<file path="config.mk">
export PLATFORM = asap7
export DESIGN_NAME = tweet_player
export DESIGN_NICKNAME = d
export VERILOG_FILES = /design/src/rtl/tweet_pkg.sv /design/src/rtl/tweet_player_baud_tick.sv /design/src/rtl/tweet_player.sv
export SDC_FILE = /design/constraint.sdc
export NUM_CORES = 1
export LEC_CHECK = 0
export BUFFER_PORTS_ARGS = -buffer_cell BUFx2_ASAP7_75t_R
export CAP_MARGIN = 40
export CELL_PAD_IN_SITES_DETAIL_PLACEMENT = 1
export CELL_PAD_IN_SITES_GLOBAL_PLACEMENT = 1
export CORE_MARGIN = 1
export CORE_UTILIZATION = 30
export CORNER = BC
export CTS_CLUSTER_SIZE = 10
export DETAILED_ROUTE_END_ITERATION = 8
export PLACE_DENSITY_LB_ADDON = 0.05
export SLEW_MARGIN = 5
export SYNTH_ARGS = -nofsm -noshare
export SYNTH_HDL_FRONTEND = slang
export SYNTH_HIERARCHICAL = 1
export SYNTH_MINIMUM_KEEP_SIZE = 0
export SYNTH_SLANG_ARGS = --single-unit
</file>
<file path="constraint.sdc">
# times in ps, capacitances in fF
create_clock -name sysclk -period 500 [get_ports sysclk]
set_clock_uncertainty 15 [all_clocks]
set_input_delay 25 -clock sysclk [delete_from_list [all_inputs] [get_ports sysclk]]
set_output_delay 25 -clock sysclk [all_outputs]
set_load 2 [all_outputs]
</file>
<file path="src/rtl/tweet_pkg.sv">
// rtl/tweet_pkg.sv - shared state encoding and constants for the tweet player
package tweet_pkg;

    typedef enum logic [2:0] {
        ST_IDLE,
        ST_FETCH,
        ST_CHECK,
        ST_START_BIT,
        ST_DATA,
        ST_STOP_BIT,
        ST_FINISH
    } state_e;

    localparam int VALID_BIT            = 15;
    localparam int DEFAULT_CLKS_PER_BIT = 5207;
    localparam int DEFAULT_MAX_CHARS    = 160;

    // The bit timer only runs while a frame is on the line.
    function automatic logic in_frame(input state_e s);
        return (s == ST_START_BIT) || (s == ST_DATA) || (s == ST_STOP_BIT);
    endfunction

endpackage

</file>
<file path="src/rtl/tweet_player_baud_tick.sv">
// rtl/tweet_player_baud_tick.sv - down-counter giving a one-cycle tick every CLKS_PER_BIT cycles
module baud_tick
    import tweet_pkg::*;
#(
    parameter int CLKS_PER_BIT = DEFAULT_CLKS_PER_BIT
) (
    input  logic clk_i,
    input  logic rst_i,
    input  logic restart_i,
    output logic tick_o
);
    localparam int CW = (CLKS_PER_BIT > 1) ? $clog2(CLKS_PER_BIT) : 1;
    localparam logic [CW-1:0] RELOAD = CW'(CLKS_PER_BIT - 1);

    logic [CW-1:0] cnt_q;
    logic [CW-1:0] cnt_d;

    // Reloading on the terminal count keeps bit boundaries drift-free across a frame.
    always_comb begin
        cnt_d = cnt_q;
        if (restart_i || (cnt_q == '0)) begin
            cnt_d = RELOAD;
        end else begin
            cnt_d = cnt_q - CW'(1);
        end
    end

    always_ff @(posedge clk_i) begin
        if (rst_i) begin
            cnt_q <= '0;
        end else begin
            cnt_q <= cnt_d;
        end
    end

    assign tick_o = (cnt_q == '0) && !restart_i;

endmodule

</file>
<file path="src/rtl/tweet_player.sv">
// rtl/tweet_player.sv - plays valid RAM entries out as 8N1 serial frames
module tweet_player
    import tweet_pkg::*;
#(
    parameter int CLKS_PER_BIT = DEFAULT_CLKS_PER_BIT,
    parameter int MAX_CHARS    = DEFAULT_MAX_CHARS
) (
    input  logic        sysclk,
    input  logic        reset,
    input  logic        start,
    output logic [7:0]  ram_addr,
    input  logic [15:0] ram_data,
    output logic        serial_out,
    output logic        busy,
    output logic        done,
    output logic [7:0]  char_count
);
    localparam logic [7:0] LAST_ADDR = 8'(MAX_CHARS);

    state_e     state_q;
    logic [7:0] ram_addr_q;
    logic [7:0] char_count_q;
    logic [7:0] shift_q;
    logic [2:0] bit_idx_q;
    logic       serial_q;
    logic       busy_q;
    logic       done_q;
    logic       tick;
    logic       ram_data_unused;

    assign ram_data_unused = ^ram_data[14:8];

    baud_tick #(.CLKS_PER_BIT(CLKS_PER_BIT)) u_baud_tick (
        .clk_i     (sysclk),
        .rst_i     (reset),
        .restart_i (!in_frame(state_q)),
        .tick_o    (tick)
    );

    always_ff @(posedge sysclk) begin
        if (reset) begin
            state_q      <= ST_IDLE;
            ram_addr_q   <= '0;
            char_count_q <= '0;
            shift_q      <= '0;
            bit_idx_q    <= '0;
            serial_q     <= 1'b1;
            busy_q       <= 1'b0;
            done_q       <= 1'b0;
        end else begin
            done_q <= 1'b0;
            case (state_q)
                ST_IDLE: begin
                    if (start) begin
                        ram_addr_q   <= '0;
                        char_count_q <= '0;
                        busy_q       <= 1'b1;
                        state_q      <= ST_FETCH;
                    end
                end
                ST_FETCH: state_q <= ST_CHECK;
                ST_CHECK: begin
                    // done is raised on entry so it is high for exactly the FINISH cycle.
                    if (!ram_data[VALID_BIT] || (ram_addr_q == LAST_ADDR)) begin
                        done_q  <= 1'b1;
                        state_q <= ST_FINISH;
                    end else begin
                        shift_q  <= ram_data[7:0];
                        serial_q <= 1'b0;
                        state_q  <= ST_START_BIT;
                    end
                end
                ST_START_BIT: begin
                    if (tick) begin
                        serial_q  <= shift_q[0];
                        shift_q   <= shift_q >> 1;
                        bit_idx_q <= '0;
                        state_q   <= ST_DATA;
                    end
                end
                ST_DATA: begin
                    if (tick) begin
                        if (bit_idx_q == 3'd7) begin
                            serial_q <= 1'b1;
                            state_q  <= ST_STOP_BIT;
                        end else begin
                            serial_q  <= shift_q[0];
                            shift_q   <= shift_q >> 1;
                            bit_idx_q <= bit_idx_q + 3'd1;
                        end
                    end
                end
                ST_STOP_BIT: begin
                    if (tick) begin
                        ram_addr_q   <= ram_addr_q + 8'd1;
                        char_count_q <= char_count_q + 8'd1;
                        state_q      <= ST_FETCH;
                    end
                end
                ST_FINISH: begin
                    busy_q     <= 1'b0;
                    ram_addr_q <= '0;
                    state_q    <= ST_IDLE;
                end
                default: state_q <= ST_IDLE;
            endcase
        end
    end

    assign ram_addr   = ram_addr_q;
    assign char_count = char_count_q;
    assign serial_out = serial_q;
    assign busy       = busy_q;
    assign done       = done_q;

endmodule

</file>
<file path="asap7_excerpts/config.mk">
# Excerpt of asap7/config.mk
# The design's config.mk overrides what is set with ?=.
export DONT_USE_CELLS          = *x1p*_ASAP7* *xp*_ASAP7*
export DONT_USE_CELLS          += SDF* ICG*
export IO_PLACER_H             ?= M4
export IO_PLACER_V             ?= M5
export MIN_ROUTING_LAYER       ?= M2
export MIN_CLK_ROUTING_LAYER   ?= M4
export MAX_ROUTING_LAYER       ?= M7
</file>
<file path="asap7_excerpts/tech.lef">
# Excerpt of asap7/lef/asap7_tech_1x_201209.lef
LAYER M1
  TYPE ROUTING ;
  DIRECTION VERTICAL ;
  PITCH 0.036 ;
  WIDTH 0.018 ;
END M1
LAYER M2
  TYPE ROUTING ;
  DIRECTION HORIZONTAL ;
  WIDTH 0.018 ;
  PITCH 0.045 0.036 ;
END M2
LAYER M3
  TYPE ROUTING ;
  DIRECTION VERTICAL ;
  PITCH 0.036 ;
  WIDTH 0.018 ;
END M3
LAYER M4
  TYPE ROUTING ;
  DIRECTION HORIZONTAL ;
  PITCH 0.048 ;
  WIDTH 0.024 ;
END M4
LAYER M5
  TYPE ROUTING ;
  DIRECTION VERTICAL ;
  PITCH 0.048 ;
  WIDTH 0.024 ;
END M5
LAYER M6
  TYPE ROUTING ;
  DIRECTION HORIZONTAL ;
  PITCH 0.064 ;
  WIDTH 0.032 ;
END M6
LAYER M7
  TYPE ROUTING ;
  DIRECTION VERTICAL ;
  PITCH 0.064 ;
  WIDTH 0.032 ;
  TYPE ROUTING ;
  DIRECTION VERTICAL ;
END M7
# Excerpt of asap7/lef/asap7sc7p5t_28_R_1x_220121a.lef
SITE asap7sc7p5t
  CLASS CORE ;
  SIZE 0.054 BY 0.270 ;
END asap7sc7p5t
</file>
<file path="asap7_excerpts/setRC.tcl">
# Excerpt of asap7/setRC.tcl
# kohm/um and fF/um, for estimates until the routed wires are extracted.
set_layer_rc -layer M2 -resistance 4.62311E-02 -capacitance 1.84542E-01
set_layer_rc -layer M3 -resistance 3.63251E-02 -capacitance 1.53955E-01
set_layer_rc -layer M4 -resistance 2.03083E-02 -capacitance 1.89434E-01
set_layer_rc -layer M5 -resistance 1.93005E-02 -capacitance 1.71593E-01
set_layer_rc -layer M6 -resistance 1.18619E-02 -capacitance 1.76146E-01
set_layer_rc -layer M7 -resistance 1.25311E-02 -capacitance 1.47030E-01
set_wire_rc -signal -resistance 3.23151E-02 -capacitance 1.73323E-01
set_wire_rc -clock -resistance 5.13971E-02 -capacitance 1.44549E-01
</file>
<file path="asap7_excerpts/cells.lib">
/* Parts of the Liberty data used for synthesis and timing (excerpt, values as in the source).
   Cells: for some kinds of gate, the type with the most total area after synthesis of run 1. It
   also covers part of the worst setup path after synthesis of run 1. Some of that path's arcs have
   their delay table, in full. Of an arc's conditions, only those that set its delay on the path are
   kept. The other tables are samples, cut to their first index points. All files have the units and
   conditions of the first. Everything else is left out. */
/* asap7/lib/NLDM/asap7sc7p5t_AO_RVT_FF_nldm_211120.lib.gz */
library (asap7sc7p5t_AO_RVT_FF_nldm_211120) {
  delay_model : table_lookup;
  capacitive_load_unit (1,ff);
  leakage_power_unit : "1pW";
  time_unit : "1ps";
  voltage_unit : "1V";
  nom_temperature : 0;
  nom_voltage : 0.77;
  operating_conditions (PVT_0P77V_0C) {
    process : 1;
    temperature : 0;
    voltage : 0.77;
  }
  lu_table_template (delay_template_7x7_x1) {
    variable_1 : input_net_transition;
    variable_2 : total_output_net_capacitance;
  }
  cell (AO21x1_ASAP7_75t_R) {
    area : 0.08748;
    pin (Y) {
      direction : output;
      function : "(A1 * A2) + (B)";
      max_capacitance : 46.08;
      timing () {
        related_pin : "B";
        timing_sense : positive_unate;
        timing_type : combinational;
        when : "(!A1 * A2)";
        cell_rise (delay_template_7x7_x1) {
          index_1 ("5, 10, 20, 40, 80, 160, 320");
          index_2 ("0.72, 1.44, 2.88, 5.76, 11.52, 23.04, 46.08");
          values ( \
            "10.343, 12.4777, 16.3956, 24.0208, 39.1377, 69.298, 129.574", \
            "11.8318, 13.9384, 17.8686, 25.4949, 40.6422, 70.8095, 131.094", \
            "13.9533, 16.1035, 20.0729, 27.7224, 42.8609, 73.0289, 133.312", \
            "16.7949, 18.9545, 22.9151, 30.5959, 45.7958, 75.9679, 136.258", \
            "20.3276, 22.5761, 26.5879, 34.2678, 49.4493, 79.7124, 140.036", \
            "24.4726, 26.9243, 31.0385, 38.7229, 53.9251, 84.197, 144.622", \
            "28.6874, 31.5124, 35.9731, 43.7917, 58.9716, 89.3005, 149.705" \
          );
        }
      }
    }
    pin (A1) {
      direction : input;
      capacitance : 0.620008;
    }
    pin (A2) {
      direction : input;
      capacitance : 0.634173;
    }
    pin (B) {
      direction : input;
      capacitance : 0.634463;
    }
  }
}
/* asap7/lib/NLDM/asap7sc7p5t_INVBUF_RVT_FF_nldm_220122.lib.gz */
library (asap7sc7p5t_INVBUF_RVT_FF_nldm_211120) {
  lu_table_template (delay_template_7x7_x1) {
    variable_1 : input_net_transition;
    variable_2 : total_output_net_capacitance;
  }
  cell (BUFx3_ASAP7_75t_R) {
    area : 0.08748;
    pin (Y) {
      direction : output;
      function : "A";
      max_capacitance : 92.16;
      timing () {
        related_pin : "A";
        timing_sense : positive_unate;
        timing_type : combinational;
        cell_rise (delay_template_7x7_x1) {
          index_1 ("5, 10, 20, 40, 80, 160, 320");
          index_2 ("1.44, 2.88, 5.76, 11.52, 23.04, 46.08, 92.16");
          values ( \
            "11.5991, 13.2707, 16.1685, 21.4832, 31.7658, 52.1587, 92.8633", \
            "13.1278, 14.7776, 17.6644, 22.9715, 33.2555, 53.6453, 94.3518", \
            "15.8255, 17.495, 20.3944, 25.6585, 35.9459, 56.3511, 97.0527", \
            "19.397, 21.1285, 24.0605, 29.4169, 39.6587, 60.0748, 100.767", \
            "24.01, 25.8579, 28.8689, 34.2457, 44.549, 64.9698, 105.804", \
            "29.7434, 31.8028, 35.0564, 40.4207, 50.6544, 71.1613, 111.883", \
            "36.184, 38.5544, 42.1955, 48.0169, 58.3653, 78.6883, 119.356" \
          );
        }
      }
    }
    pin (A) {
      direction : input;
      capacitance : 0.693513;
    }
  }
}
/* asap7/lib/NLDM/asap7sc7p5t_OA_RVT_FF_nldm_211120.lib.gz */
library (asap7sc7p5t_OA_RVT_FF_nldm_211120) {
  power_lut_template (power_template_7x7_x1) {
    variable_1 : input_transition_time;
    variable_2 : total_output_net_capacitance;
  }
  cell (OA21x2_ASAP7_75t_R) {
    area : 0.10206;
    leakage_power () {
      value : 118.393;
    }
    pin (Y) {
      direction : output;
      function : "(A1 * B) + (A2 * B)";
      max_capacitance : 92.16;
      internal_power () {
        related_pin : "B";
        when : "(!A1 * A2)";
        rise_power (power_template_7x7_x1) {
          index_1 ("5, 10");
          index_2 ("1.44, 2.88, 5.76");
          values ( \
            "0.2211, 0.231332, 0.242734", \
            "0.215092, 0.224645, 0.236653" \
          );
        }
      }
    }
    pin (A1) {
      direction : input;
      capacitance : 0.618357;
    }
    pin (A2) {
      direction : input;
      capacitance : 0.64849;
    }
    pin (B) {
      direction : input;
      capacitance : 0.636321;
    }
  }
}
/* asap7/lib/NLDM/asap7sc7p5t_SIMPLE_RVT_FF_nldm_211120.lib.gz */
library (asap7sc7p5t_SIMPLE_RVT_FF_nldm_250407) {
  lu_table_template (delay_template_7x7) {
    variable_1 : input_net_transition;
    variable_2 : total_output_net_capacitance;
  }
  cell (AND3x1_ASAP7_75t_R) {
    area : 0.08748;
    cell_leakage_power : 64.4823;
    leakage_power () {
      value : 64.4823;
    }
    pin (Y) {
      direction : output;
      function : "(A * B * C)";
      max_capacitance : 46.08;
    }
    pin (A) {
      direction : input;
      capacitance : 0.653322;
    }
    pin (B) {
      direction : input;
      capacitance : 0.612447;
    }
    pin (C) {
      direction : input;
      capacitance : 0.645417;
    }
  }
  cell (AND5x1_ASAP7_75t_R) {
    area : 0.11664;
    pin (Y) {
      direction : output;
      function : "(A * B * C * D * E)";
      max_capacitance : 368.64;
      timing () {
        related_pin : "D";
        timing_sense : positive_unate;
        timing_type : combinational;
        cell_rise (delay_template_7x7) {
          index_1 ("5, 10, 20, 40, 80, 160, 320");
          index_2 ("5.76, 11.52, 23.04, 46.08, 92.16, 184.32, 368.64");
          values ( \
            "42.9185, 58.836, 89.3039, 149.713, 270.381, 511.611, 994.218", \
            "43.6827, 59.6158, 90.0994, 150.503, 271.18, 512.439, 995.012", \
            "45.0067, 60.9195, 91.405, 151.814, 272.504, 513.751, 996.309", \
            "47.126, 63.0928, 93.5832, 153.995, 274.685, 515.939, 998.502", \
            "50.1902, 66.3245, 96.971, 157.379, 278.068, 519.279, 1001.85", \
            "54.5747, 70.8644, 101.591, 162.296, 282.972, 524.229, 1006.7", \
            "60.6272, 77.1725, 108.086, 168.774, 289.742, 531.013, 1013.56" \
          );
        }
      }
    }
    pin (A) {
      direction : input;
      capacitance : 0.565781;
    }
    pin (B) {
      direction : input;
      capacitance : 0.521039;
    }
    pin (C) {
      direction : input;
      capacitance : 0.519626;
    }
    pin (D) {
      direction : input;
      capacitance : 0.519304;
    }
    pin (E) {
      direction : input;
      capacitance : 0.560405;
    }
  }
  cell (OR3x1_ASAP7_75t_R) {
    area : 0.08748;
    cell_leakage_power : 72.8067;
    leakage_power () {
      value : 72.8067;
    }
    pin (Y) {
      direction : output;
      function : "(A) + (B) + (C)";
      max_capacitance : 46.08;
    }
    pin (A) {
      direction : input;
      capacitance : 0.653695;
    }
    pin (B) {
      direction : input;
      capacitance : 0.613187;
    }
    pin (C) {
      direction : input;
      capacitance : 0.646268;
    }
  }
  cell (XNOR2x2_ASAP7_75t_R) {
    area : 0.16038;
    cell_leakage_power : 154.365;
    leakage_power () {
      value : 154.365;
    }
    pin (Y) {
      direction : output;
      function : "(A * B) + (!A * !B)";
      max_capacitance : 92.16;
    }
    pin (A) {
      direction : input;
      capacitance : 1.08224;
    }
    pin (B) {
      direction : input;
      capacitance : 1.01434;
    }
  }
}
/* asap7/lib/NLDM/asap7sc7p5t_SEQ_RVT_FF_nldm_220123.lib */
library (asap7sc7p5t_SEQ_RVT_FF_nldm_220123) {
  power_lut_template (passive_power_template_7x1) {
    variable_1 : input_transition_time;
  }
  cell (DFFHQNx1_ASAP7_75t_R) {
    area : 0.2916;
    leakage_power () {
      value : 150.698;
    }
    pin (QN) {
      direction : output;
      function : "IQN";
      max_capacitance : 46.08;
    }
    pin (CLK) {
      direction : input;
      capacitance : 0.52201;
      internal_power () {
        when : "(!D * !QN)";
        fall_power (passive_power_template_7x1) {
          index_1 ("5, 10");
          values ( \
            "0.729938, 0.724046" \
          );
        }
      }
    }
    pin (D) {
      direction : input;
      capacitance : 0.62135;
    }
    ff (IQN,IQNN) {
      clocked_on : "CLK";
      next_state : "!D";
    }
  }
}
</file>
======== Word-level counts from Yosys, hierarchy flattened ========
Index checks and enable logic that the tools add are counted.
cells by class
  shift-type cells ........................ 0
  add/sub/neg operators ................... 4
  multipliers ............................. 0
  reductions and logical operators ........ 23
  multiplexer cells ....................... 30
  bitwise gates (word level) .............. 1
  equal/unequal tests ..................... 15
  magnitude comparators ................... 0
  div/mod/pow operators ................... 0
operator list
  operator                                                                number
  8-bit 2-to-1 mux                                                        7
  8-bit case mux with 3 select lines                                      2
  3-bit 2-to-1 mux                                                        9
  3-bit case mux with 6 select lines                                      1
  8-bit by 1-bit adder with 8-bit output (second input constant)          2
  8-bit case mux with 2 select lines                                      1
  13-bit zero test                                                        1
  13-bit 2-to-1 mux                                                       1
  13-bit by 1-bit subtractor with 13-bit output (second input constant)   1
  3-bit equality test (second input constant)                             4
  2-bit inequality test (second input constant)                           6
  5-bit AND reduction                                                     2
  8-bit equality test (second input constant)                             1
  4-bit AND reduction                                                     2
  3-bit by 2-bit equality test with 1-bit output (second input constant)  2
  1-bit 2-to-1 mux                                                        6
  3-bit case mux with 2 select lines                                      1
  3-bit AND reduction                                                     2
  2-bit nonzero test                                                      3
  3-bit nonzero test                                                      2
  1-bit logical OR                                                        4
  2-bit OR reduction                                                      2
  3-bit by 1-bit adder with 3-bit output (second input constant)          1
  3-bit by 1-bit equality test with 1-bit output (second input constant)  1
  other kinds (8)                                                         9
word-level totals
  word-level logic and storage cells ...... 83
  RAM bits ................................ 0
  memories kept ........................... 0
  latch bits .............................. 0
  flip-flop bits (word level) ............. 46
  memory bits (read-only) ................. 0

======== Depth between registers and ports, before layout ========
Gate-level depths: netlist of run 1.
  word-level depth ........................ 6
  gate-level depth with buffers ........... 15
  depth with buffers taken out ............ 11

======== Hierarchy ========
Netlist of run 1, hierarchy kept.
modules (own cells, without submodules)
  module        seq. area each (um2)  cells an instance  times used  area each (um2)
  tweet_player  9.623                 224                1           27.819
  baud_tick     3.791                 57                 1           8.719

======== Least setup slack after synthesis of run 1 ========
Ideal clock, no wire load.
  path type ............................... register to register
  start ................................... register state_q[2]
  end ..................................... register ram_addr_q[7], in the netlist ram_addr[7]
  library setup time ...................... 15.1 ps
  required time ........................... 469.9 ps
  path buffers ............................ 2
  slack ................................... 165.7 ps
  stages on the path, launching flop included .. 14
  data arrival time ....................... 304.2 ps
  cells stage by stage .................... DFFHQNx1 -> INVx1 -> OR3x1 -> NAND2x1 -> NOR2x1 -> INVx1 -> AND5x1 -> BUFx3 -> INVx2 -> OR4x1 -> BUFx2 -> NAND3x1 -> AND5x1 -> AO21x1
between the ends
  longest elaborated chain between the ends .. 6
  elaborated cells between the ends (all ways) .. 13
  classes of those cells .................. 6 x eq/ne; 1 x mux; 6 x reduce/logical
ends and longest elaborated chain
  what                                                                                   RTL line                      source
  start, declared                                                                        tweet_player.sv:20            state_e state_q;
  start signal, assigned                                                                 tweet_player.sv:42            state_q <= ST_IDLE;
  start signal, assigned                                                                 tweet_player.sv:58            state_q <= ST_FETCH;
  start signal, assigned                                                                 tweet_player.sv:61            ST_FETCH: state_q <= ST_CHECK;
  3-bit by 2-bit equality test with 1-bit output or 3-bit equality test (tied branches)  tweet_pkg.sv:20               return (s == ST_START_BIT) || (s == ST_DATA) || (s == ST_STOP_BIT);
  1-bit logical OR                                                                       tweet_pkg.sv:20
  1-bit logical OR *                                                                     tweet_pkg.sv:20
  1-bit logical AND *                                                                    tweet_player_baud_tick.sv:36  assign tick_o = (cnt_q == '0) && !restart_i;
  via tick                                                                               tweet_player.sv:28            logic tick;
  2-bit inequality test (no source line) *                                               n/a
  3-bit AND reduction (no source line) *                                                 n/a
  end signal, assigned                                                                   tweet_player.sv:95            ram_addr_q <= ram_addr_q + 8'd1;
  end, declared                                                                          tweet_player.sv:21            logic [7:0] ram_addr_q;
Mark *: on every way through the listed nets, which the timed path passes. The rest lies on a longest branch.
A chain may end at the register's enable or synchronous reset.

======== Worst setup path in the final report of run 1 ========
  start ................................... register state_q[1]
  end ..................................... register ram_addr_q[7], in the netlist ram_addr[7]
Same word-level chain as after synthesis.

======== The excerpt's cells in the synthesized netlist of run 1 ========
cells by type
  cell type                      number  area of all instances (um2)
  DFFHQNx1                       46      13.414
  OA21x2                         20      2.041
  AND3x1                         20      1.750
  OR3x1                          19      1.662
  XNOR2x2                        10      1.604
  AO21x1                         14      1.225
  AND5x1                         5       0.583
  BUFx3                          1       0.087
  types not in the excerpt (26)  146     14.172
  all cells                      281     36.537

======== Slew, load and delay along the worst setup path after synthesis of run 1 ========
Ideal clock, no wire load.
start of the path
  path type ............................... register to register
  launch clock arrival .................... 0.0 ps
arc by arc
  cell type  pins       transitions   input slew (ps)  fanout  load (fF)  arc delay (ps)  arrival at the output (ps)
  DFFHQNx1   CLK to QN  rise to rise  0.0              7       4.76       46.9            46.9
  INVx1      A to Y     rise to fall  36.4             2       1.26       11.6            58.5
  OR3x1      C to Y     fall to fall  14.3             8       5.52       35.0            93.5
  NAND2x1    B to Y     fall to rise  31.3             4       3.59       22.5            116.0
  NOR2x1     B to Y     rise to fall  28.5             4       2.92       17.6            133.6
  INVx1      A to Y     fall to rise  20.9             1       0.52       8.0             141.6
  AND5x1     C to Y     rise to rise  9.3              1       0.69       28.8            170.3
  BUFx3      A to Y     rise to rise  12.7             6       5.96       18.6            188.9
  INVx2      A to Y     rise to fall  15.1             4       2.96       8.9             197.8
  OR4x1      D to Y     fall to fall  10.8             1       0.58       25.8            223.6
  BUFx2      A to Y     fall to fall  9.5              6       5.86       21.0            244.6
  NAND3x1    B to Y     fall to rise  17.5             3       1.77       16.3            260.9
  AND5x1     D to Y     rise to rise  24.9             1       0.63       31.3            292.3
  AO21x1     B to Y     rise to rise  11.9             1       0.62       11.9            304.2
end of the path
  data arrival time ....................... 304.2 ps
  required time ........................... 469.9 ps
  slack ................................... 165.7 ps

==> results of run 1 <==
## power groups by stage
stage	sequential (mW)	clock, mW	combinational [mW]
detailed placement	0.194	0	0.202
global placement	0.194	0	0.202
global route	0.189	0.0843	0.213
finish	0.188	0.0775	0.202
floorplan	0.189	0	0.191
CTS	0.188	0.0802	0.204
## Yosys cell counts (all sizes together)
cell / number / area share
DFFHQN: 46 / 0.37
AND5: 6 / 0.024
AO21: 15 / 0.036
OR4: 2 / 0.0056
INV: 37 / 0.045
NOR2: 14 / 0.034
OA21: 20 / 0.056
OA211: 8 / 0.026
AOI211: 1 / 0.0048
NAND3: 1 / 0.0044
AOI221: 4 / 0.022
AND2: 14 / 0.034
NAND2: 8 / 0.021
AO31: 3 / 0.019
OAI21: 6 / 0.019
AO221: 7 / 0.028
AO32: 1 / 0.0032
AND4: 7 / 0.020
OR5: 2 / 0.0064
OR2: 4 / 0.0096
XNOR2: 12 / 0.053
OAI22: 1 / 0.0040
BUF: 14 / 0.036
AND3: 20 / 0.048
AOI21: 9 / 0.029
OR3: 19 / 0.045
## routing by layer
| layer | track usage | vias up | share of wire |
|---|---|---|---|
| M5 | 0.0165 | 0 | 0.025 |
| M1 | - | 1045 | - |
| M2 | 0.140 | 1344 | 0.45 |
| M7 | 0 | - | 0 |
| M6 | 0 | 0 | 0 |
| M3 | 0.102 | 103 | 0.45 |
| M4 | 0.0236 | 22 | 0.070 |
## path summary, 6_finish.rpt
check                                            endpoint  slack (ps)  cells past startpoint
worst min-delay path                      done$_SDFF_PP0_          10                      4
worst max register to register   ram_addr[7]$_SDFFE_PP0P_         125                     11
worst max-delay path             ram_addr[7]$_SDFFE_PP0P_         125                     11
worst min register to register  bit_idx_q[2]$_SDFFE_PP0P_          27                      1
## logic make-up (layout without fill, tap and decap cells)
logic type,count (synthesis),after routing,share of synthesized area
AO/OA/AOI/OAI,75,75,0.247
XOR/XNOR,12,12,0.0535
buffers and inverters,51,83,0.0810
flip-flops,46,46,0.367
AND/OR/NAND/NOR,97,97,0.251
## flip-flops by register name, indices dropped and copies added, names as in the netlist
register           cells
done                   1
state_q                3
char_count             8
ram_addr               8
u_baud_tick/cnt_q     13
bit_idx_q              3
serial_out             1
busy                   1
shift_q                8
## worst register-to-register path, stage delays in order, from the launching register on
cell and delay (ps):
DFFHQNx1 42, BUFx3 27, OR3x1 45, NAND2x1 27, NOR2x1 21, INVx1 9
AND5x1 46, INVx2 16, OR4x1 48, NAND3x1 27, AND5x1 32, AO21x1 13
## final cells by class
class	count	share of cell area
repair buffers	38	0.0682
multi-input cells	184	0.491
well taps	80	0.0568
inverters	37	0.0398
clock inverters	1	0.00177
clock buffers	7	0.0160
flip-flops and latches	46	0.327
## cell usage in the layout (no fill, tap or decap), types with 6 or more instances in the layout
master	n
DFFHQNx1	46
BUFx2	38
INVx1	36
AND3x1	20
OA21x2	20
OR3x1	19
NOR2x1	14
AND2x2	14
AO21x1	14
XNOR2x2	10
AOI21x1	9
OA211x2	8
NAND2x1	7
AO221x1	7
OAI21x1	6
==> results_dict.tcl, run 1 <==
set metrics [dict create \
    cts_made_buffers 5 \
    place_ws_ps 121 \
    rsz0062_at_grt "false" \
    critPathSlowestCell "OR4x1" \
    power_frac_comb 0.432 \
    dp_hpwl_um 529 \
    multiInputGateArea_um2 20.2 \
    drt_wl_total_um 754 \
    cp_cell_sequence "BUFx3 -> OR3x1 -> NAND2x1 -> NOR2x1 -> INVx1 -> AND5x1 -> INVx2 -> OR4x1 -> NAND3x1 -> AND5x1 -> AO21x1" \
    coreArea_um2 118 \
    cap_violations 0 \
    grt-ovfl-total 0 \
    ios 38 \
    wl_per_cell_um 1.92 \
    post_cts_resized 0 \
    ir_worst_vdd_v 0.00295 \
    fmax_mhz 2670 \
    dr.first_iter.drc_count 63 \
    wl_m2_um 341 \
    drive_gt1_frac 0.355 \
    slew_headroom 0.769 \
    synth_cells 281 \
    cp_common_cell "AND5x1" \
    pwr-share-clk 0.166 \
    startpoint "state_q[1]$_SDFFE_PP0P_" \
    pwr-share-seq 0.402 \
    wl_m4_um 53 \
    grt_pass1_wl_um 1210 \
    gp_congestion 0.513 \
    internal-power_mw 0.293 \
    ant_nets 0 \
    nets 331 \
    drc 0 \
    whs_ps 9.99 \
    switchingPower_mw 0.175 \
    reg2reg_from "state_q[1]$_SDFFE_PP0P_" \
    fin_area_um2 41.1 \
    numClockSinks 46 \
    ys.warnings.count 33 \
    routed-via-count 2514 \
    avgSynthCellArea_um2 0.130 \
    clk_latency_ps 44 \
    synth_fp_nets 300 \
    die_h_um 13.0 \
    end_kind "flop" \
    viasPerCell 6.40 \
    syn_area_um2 36.5 \
    worstSetupPathType "flop to flop" \
    layout.cells.non_filler 393 \
    dp_cells 379 \
    syn_to_final_growth_pct 12.4 \
    die_w_um 13.0 \
    fill_cells 709 \
    wl_m3_um 339 \
    final.period_utilization 0.749 \
    io_buffers 30 \
    setup_viol 0 \
    cp_slowest_stage_delay_ps 48 \
    finish.utilization 0.347 \
    cts.reportedPaths.clkPinSlew_ps 20 \
    drv_slew 0 \
    cts_hold_buffers 6 \
    min_from "reset" \
    die_area_um2 170 \
    critPathTopFamily "simple AND/OR/NAND/NOR gates" \
    cp.required_ps 522 \
    hp-class "primary input to flop" \
    drtPass1Iterations 4 \
    cp_num_buf_inv 3 \
    cts_tree "built" \
    status "complete, no violations" \
    finalPower_mw 0.468 \
    root_buffer "BUFx4" \
    ys_seq_area_frac 0.367 \
    p_leak_nw 25.1 \
    crit_fanout 17 \
    place_area_um2 39.9 \
    fin_ws_ps 125 \
    swShare 0.374 \
    cts_max_level 2 \
    grt_util_all_layers 0.0571 \
    power_density_nw_per_um2 11400 \
    rows 40 \
    start_util 0.309 \
    regArea_um2 13.4 \
    num_antenna_cells 0 \
    tns_ps 0 \
    grt_pass1_vias 2384 \
    min_period_ps 375 \
    grt_max_degree 18 \
    worst_slew_pin_slew_ps 73.9 \
    cp-start-kind "flop" \
    ys_seq_elements 46 \
    postCtsSetupBuffers 0 \
    cp.arrival_ps 397 \
    ys_types 34 \
    hold_viol 0 \
    clockBufferDepth 2 \
]
Note: power is estimated with default switching activity, not from simulation.
==> run 2: changes to the inputs <==
- ABC_AREA: unset -> 1
- clock period: 500 -> 360 ps (I/O delays scaled with it)
==> results_dict.tcl, run 2 <==
set metrics [dict create \
    status "complete, no violations" \
    synth_comb_area_leader "simple AND/OR/NAND/NOR gates" \
    wl_m4_um 27 \
    synth_cells 350 \
    wl_m2_um 345 \
    grt_max_degree 26 \
    min_period_ps 316 \
    multiInputGateArea_um2 25.5 \
    synthXorXnorAreaFrac 0.0374 \
    synth_ff_type "DFFHQNx1" \
    async_flop_share 0 \
    slew_headroom 0.739 \
    fmax_mhz 3170 \
    top_register "u_baud_tick/cnt_q" \
    rows 43 \
    nets 411 \
    final.period_utilization 0.877 \
    ys_seq_elements 46 \
    tns_ps 0 \
    power_density_nw_per_um2 17000 \
    crit_fanout 11 \
    viasPerCell 5.73 \
    syn_area_um2 42.9 \
    routed-via-count 2745 \
    postCtsSetupBuffers 0 \
    p_leak_nw 29.4 \
    worstSetupPathType "flop to flop" \
    wl_m3_um 367 \
    cp_num_buf_inv 1 \
    coreArea_um2 138 \
    cp-start-kind "flop" \
    ios 38 \
    die_area_um2 195 \
    gp_congestion 0.524 \
    numClockSinks 46 \
    synth_top_area_cell "DFFHQNx1" \
    cts_made_buffers 5 \
    clk_latency_ps 45 \
    hp-class "primary input to flop" \
    regArea_um2 13.4 \
    drc 0 \
    ys_top_cells_by_count "INVx1 (56), NAND2x1 (48), DFFHQNx1 (46)" \
    wl_per_cell_um 1.60 \
    drt_wl_total_um 766 \
    cts_max_level 2 \
    grt_util_all_layers 0.0521 \
    cts.reportedPaths.clkPinSlew_ps 20 \
    cp.required_ps 381 \
    grt_pass1_wl_um 1290 \
    grt-ovfl-total 0 \
    finalPower_mw 0.827 \
    drv_slew 0 \
    synth-simple-area-share 0.345 \
    die_h_um 14.0 \
    clockBufferDepth 2 \
    synth-adder-area-share 0 \
    largest_reg_flops 13 \
    worst_slew_pin_slew_ps 83.5 \
    grt_pass1_vias 2903 \
    setup_viol 0 \
    rsz0062_at_grt "false" \
    synth_area_leaders "DFFHQNx1 (31%), AOI21x1 (9.8%), NAND2x1 (9.8%)" \
    cp_cell_sequence "INVx4 -> NAND3x1 -> NAND2x1 -> NOR2x1 -> NOR3x1 -> OAI21x1 -> NOR2x1 -> XOR2x2 -> NOR2x1" \
    synth_compound_area_frac 0.214 \
    io_buffers 30 \
    cp_common_cell "NOR2x1" \
    die_w_um 14.0 \
    end_kind "flop" \
    ant_nets 0 \
    dr.first_iter.drc_count 43 \
    synth_fp_nets 369 \
    drive_gt1_frac 0.249 \
    root_buffer "BUFx4" \
    ys_seq_area_frac 0.313 \
    fill_cells 846 \
    layout_common_cells "INVx1 (56), NAND2x1 (48), DFFHQNx1 (46)" \
    num_antenna_cells 0 \
    dp_hpwl_um 583 \
    cts_tree "built" \
    drtPass1Iterations 4 \
    cp_slowest_stage_delay_ps 70 \
    critPathSlowestCell "DFFHQNx1" \
    ir_worst_vdd_v 0.00352 \
    final_common_cell "INVx1" \
    cp.arrival_ps 336 \
    ys.warnings.count 33 \
    avgSynthCellArea_um2 0.122 \
    synth.most_common_cell "INVx1" \
    syn_to_final_growth_pct 13.8 \
    critPathTopFamily "simple AND/OR/NAND/NOR gates" \
    synth_top_area_share 0.313 \
    cap_violations 0 \
    hold_viol 0 \
    ys_types 29 \
    start_util 0.311 \
]
-- run 2: changes by cell type in the layout (fill, tap and decap cells not counted), moves of 8 or more --
cell     delta
AND2x2      -8
AND3x1      -9
AOI21x1    +27
INVx1      +20
NAND2x1    +41
NAND3x1    +16
NOR2x1     +21
OA21x2     -15
OAI21x1    +21
OR3x1      -19
XNOR2x2     -8
XOR2x2      +8
-- run 2: layout make-up --
cell class | count | share of cell area
Multi-Input combinational cell | 231 | 0.524
Clock buffer | 7 | 0.0200
Timing Repair Buffer | 46 | 0.0697
Sequential cell | 46 | 0.275
Inverter | 62 | 0.0583
Tap cell | 86 | 0.0514
Clock inverter | 1 | 0.00150
-- run 2: stage by stage --
stage,hold slack [ps],utilization,area [µm²],setup slack (ps),instances
floorplan,12.5,-,42.9,35.0,350
global placement,28.4,0.339,46.8,42.0,458
detailed placement,28.7,0.339,46.8,40.8,458
CTS,0.00455,0.353,48.8,40.1,479
global route,0.354,0.353,48.8,26.9,479
finish,0.400,0.353,48.8,44.3,479
-- run 2: final timing paths --
path,start,to,slack (ps),cells after the start
setup / recovery,state_q[2]$_SDFFE_PP0P_,ram_addr[0]$_SDFFE_PP0P_,44,9
hold / removal,reset,serial_out$_SDFFE_PP1P_,0.4,4
setup reg to reg,state_q[2]$_SDFFE_PP0P_,ram_addr[0]$_SDFFE_PP0P_,44,9
hold reg to reg,shift_q[0]$_SDFFE_PP0P_,shift_q[0]$_SDFFE_PP0P_,29,3
-- run 2: worst min-delay path, delay by kind of cell --
kind,cells,cell delay (ps)
buffers and inverters,3,43
AND/OR/NAND/NOR,1,9
-- run 2: repair_timing --
| item | 4_1_cts | 5_1_grt |
|---|---|---|
| gates resized for setup | 0 | 0 |
| hold buffers | 13 | 0 |
| endpoints found under the hold margin | 17 | 0 |
-- run 2: routing by layer --
| layer | GRT usage | share of wire | vias up |
|---|---|---|---|
| M1 | - | - | 1181 |
| M2 | 0.113 | 0.45 | 1486 |
| M5 | 0.0196 | 0.034 | 0 |
| M7 | 0 | 0 | - |
| M6 | 0 | 0 | 0 |
| M3 | 0.105 | 0.48 | 53 |
| M4 | 0.0151 | 0.035 | 25 |
-- run 2: kinds of logic (layout without fill, tap and decap cells) --
logic type	count (synthesis)	count (layout)
simple gates	140	140
compound gates	81	81
buf+inv	73	116
flops	46	46
xor+xnor	10	10
-- run 2: where the power goes --
part           internal (mW)  switching, mW
clock network         0.0723         0.0684
registers              0.244         0.0321
logic                  0.139          0.272
total                  0.455          0.372
==> run 3: changes to the inputs <==
- CTS_BUF_LIST: unset -> BUFx8_ASAP7_75t_R BUFx16f_ASAP7_75t_R
- clock period: 360 -> 330 ps (I/O delays scaled with it)
==> results_dict.tcl, run 3 (synthesized netlist as in run 2, its figures left out) <==
set metrics [dict create \
    status "complete, no violations" \
    postCtsSetupBuffers 0 \
    ant_nets 0 \
    start_util 0.311 \
    drtPass1Iterations 2 \
    cts_made_buffers 5 \
    cts.reportedPaths.clkPinSlew_ps 13 \
    critPathSlowestCell "DFFHQNx1" \
    gp_congestion 0.522 \
    root_buffer "BUFx8" \
    rsz0062_at_grt "false" \
    ir_worst_vdd_v 0.00369 \
    cp_cell_sequence "INVx2 -> NAND3x1 -> NAND2x1 -> NOR2x1 -> NOR3x1 -> OAI21x1 -> NOR2x1 -> XOR2x2 -> NOR2x1" \
    final.period_utilization 0.876 \
    cts_tree "built" \
    syn_to_final_growth_pct 14.3 \
    cp.arrival_ps 304 \
    power_density_nw_per_um2 18600 \
    finish.utilization 0.355 \
    drive_gt1_frac 0.249 \
    clk_latency_ps 38 \
    grt_max_degree 26 \
    wl_per_cell_um 1.60 \
    post_cts_resized 0 \
    min_period_ps 289 \
    clockBufferDepth 2 \
    p_leak_nw 29.7 \
    layout_common_cells "INVx1 (57), NAND2x1 (48), DFFHQNx1 (46)" \
    largest_reg_flops 13 \
    cts_max_level 2 \
    worstSetupPathType "flop to flop" \
    drt_wl_total_um 769 \
    dr.first_iter.drc_count 20 \
    fmax_mhz 3460 \
    num_antenna_cells 0 \
    die_w_um 14.0 \
    fin_ws_ps 41.1 \
    cap_violations 0 \
    cp.required_ps 345 \
    grt-ovfl-total 0 \
    hold_viol 0 \
    nets 412 \
    hp-class "primary input to flop" \
    cp-start-kind "flop" \
    coreArea_um2 138 \
    drv_slew 0 \
    top_register "u_baud_tick/cnt_q" \
    slew_headroom 0.700 \
    setup_viol 0 \
    routed-via-count 2737 \
    grt_util_all_layers 0.0522 \
    end_kind "flop" \
    final_common_cell "INVx1" \
    tns_ps 0 \
    io_buffers 30 \
    grt_pass1_wl_um 1290 \
    dp_hpwl_um 577 \
    grt_pass1_vias 2826 \
    place_ws_ps 37.2 \
    die_area_um2 195 \
    drc 0 \
    cp_slowest_stage_delay_ps 57 \
    rows 43 \
    crit_fanout 11 \
    viasPerCell 5.70 \
    worst_slew_pin_slew_ps 96.1 \
    cp_common_cell "NOR2x1" \
    ios 38 \
    die_h_um 14.0 \
    numClockSinks 46 \
]
==> run 3: final timing paths <==
kind | start | cells past startpoint | endpoint | slack (ps)
worst max-delay path | state_q[1]$_SDFFE_PP0P_ | 9 | ram_addr[0]$_SDFFE_PP0P_ | 41
worst min-delay path | ram_data[15] | 5 | done$_SDFF_PP0_ | 3
worst max register to register | state_q[1]$_SDFFE_PP0P_ | 9 | ram_addr[0]$_SDFFE_PP0P_ | 41
worst min register to register | shift_q[0]$_SDFFE_PP0P_ | 3 | shift_q[0]$_SDFFE_PP0P_ | 29
==> run 3: metal layers <==
layer  vias up  wire length [µm]  global-route usage
M1        1183                 -                   -
M2        1469               347               0.116
M3          60               362               0.103
M4          25                32              0.0165
M5           0                26              0.0190
M6           0                 0                   0
M7           -                 0                   0
==> run 3: through the flow <==
stage	hold WS [ps]	area (µm²)	power (mW)	instances
finish	2.94	49.0	0.911	480
global route	3.60	49.0	0.953	480
CTS	2.85	49.0	0.925	480
detailed placement	28.1	46.9	0.764	460
global placement	27.7	46.9	0.763	460
floorplan	11.0	42.9	0.729	350
==> run 3: critical path, delay by kind of cell (launching register included) <==
family / cells / cell delay, ps
compound gates: 1 / 28
xor+xnor: 1 / 35
buf+inv: 1 / 24
flops: 1 / 57
simple gates: 6 / 117
==> run 3: layout make-up <==
class,instances,area (µm²)
Inverter,62,2.84
Tap cell,86,2.51
Multi-Input combinational cell,231,25.5
Clock buffer,6,1.05
Clock inverter,2,0.102
Fill cell,854,89.0
Timing Repair Buffer,47,3.50
Sequential cell,46,13.4
==> run 3: timing repair <==
action,in CTS,in global routing
hold endpoints to repair,13,0
endpoints found under the setup margin,0,0
hold buffers,12,0
==> run 3: power breakdown <==
group	switching [mW]	internal [mW]
clock network	0.0749	0.0841
registers	0.0331	0.268
logic	0.298	0.154
total	0.406	0.505
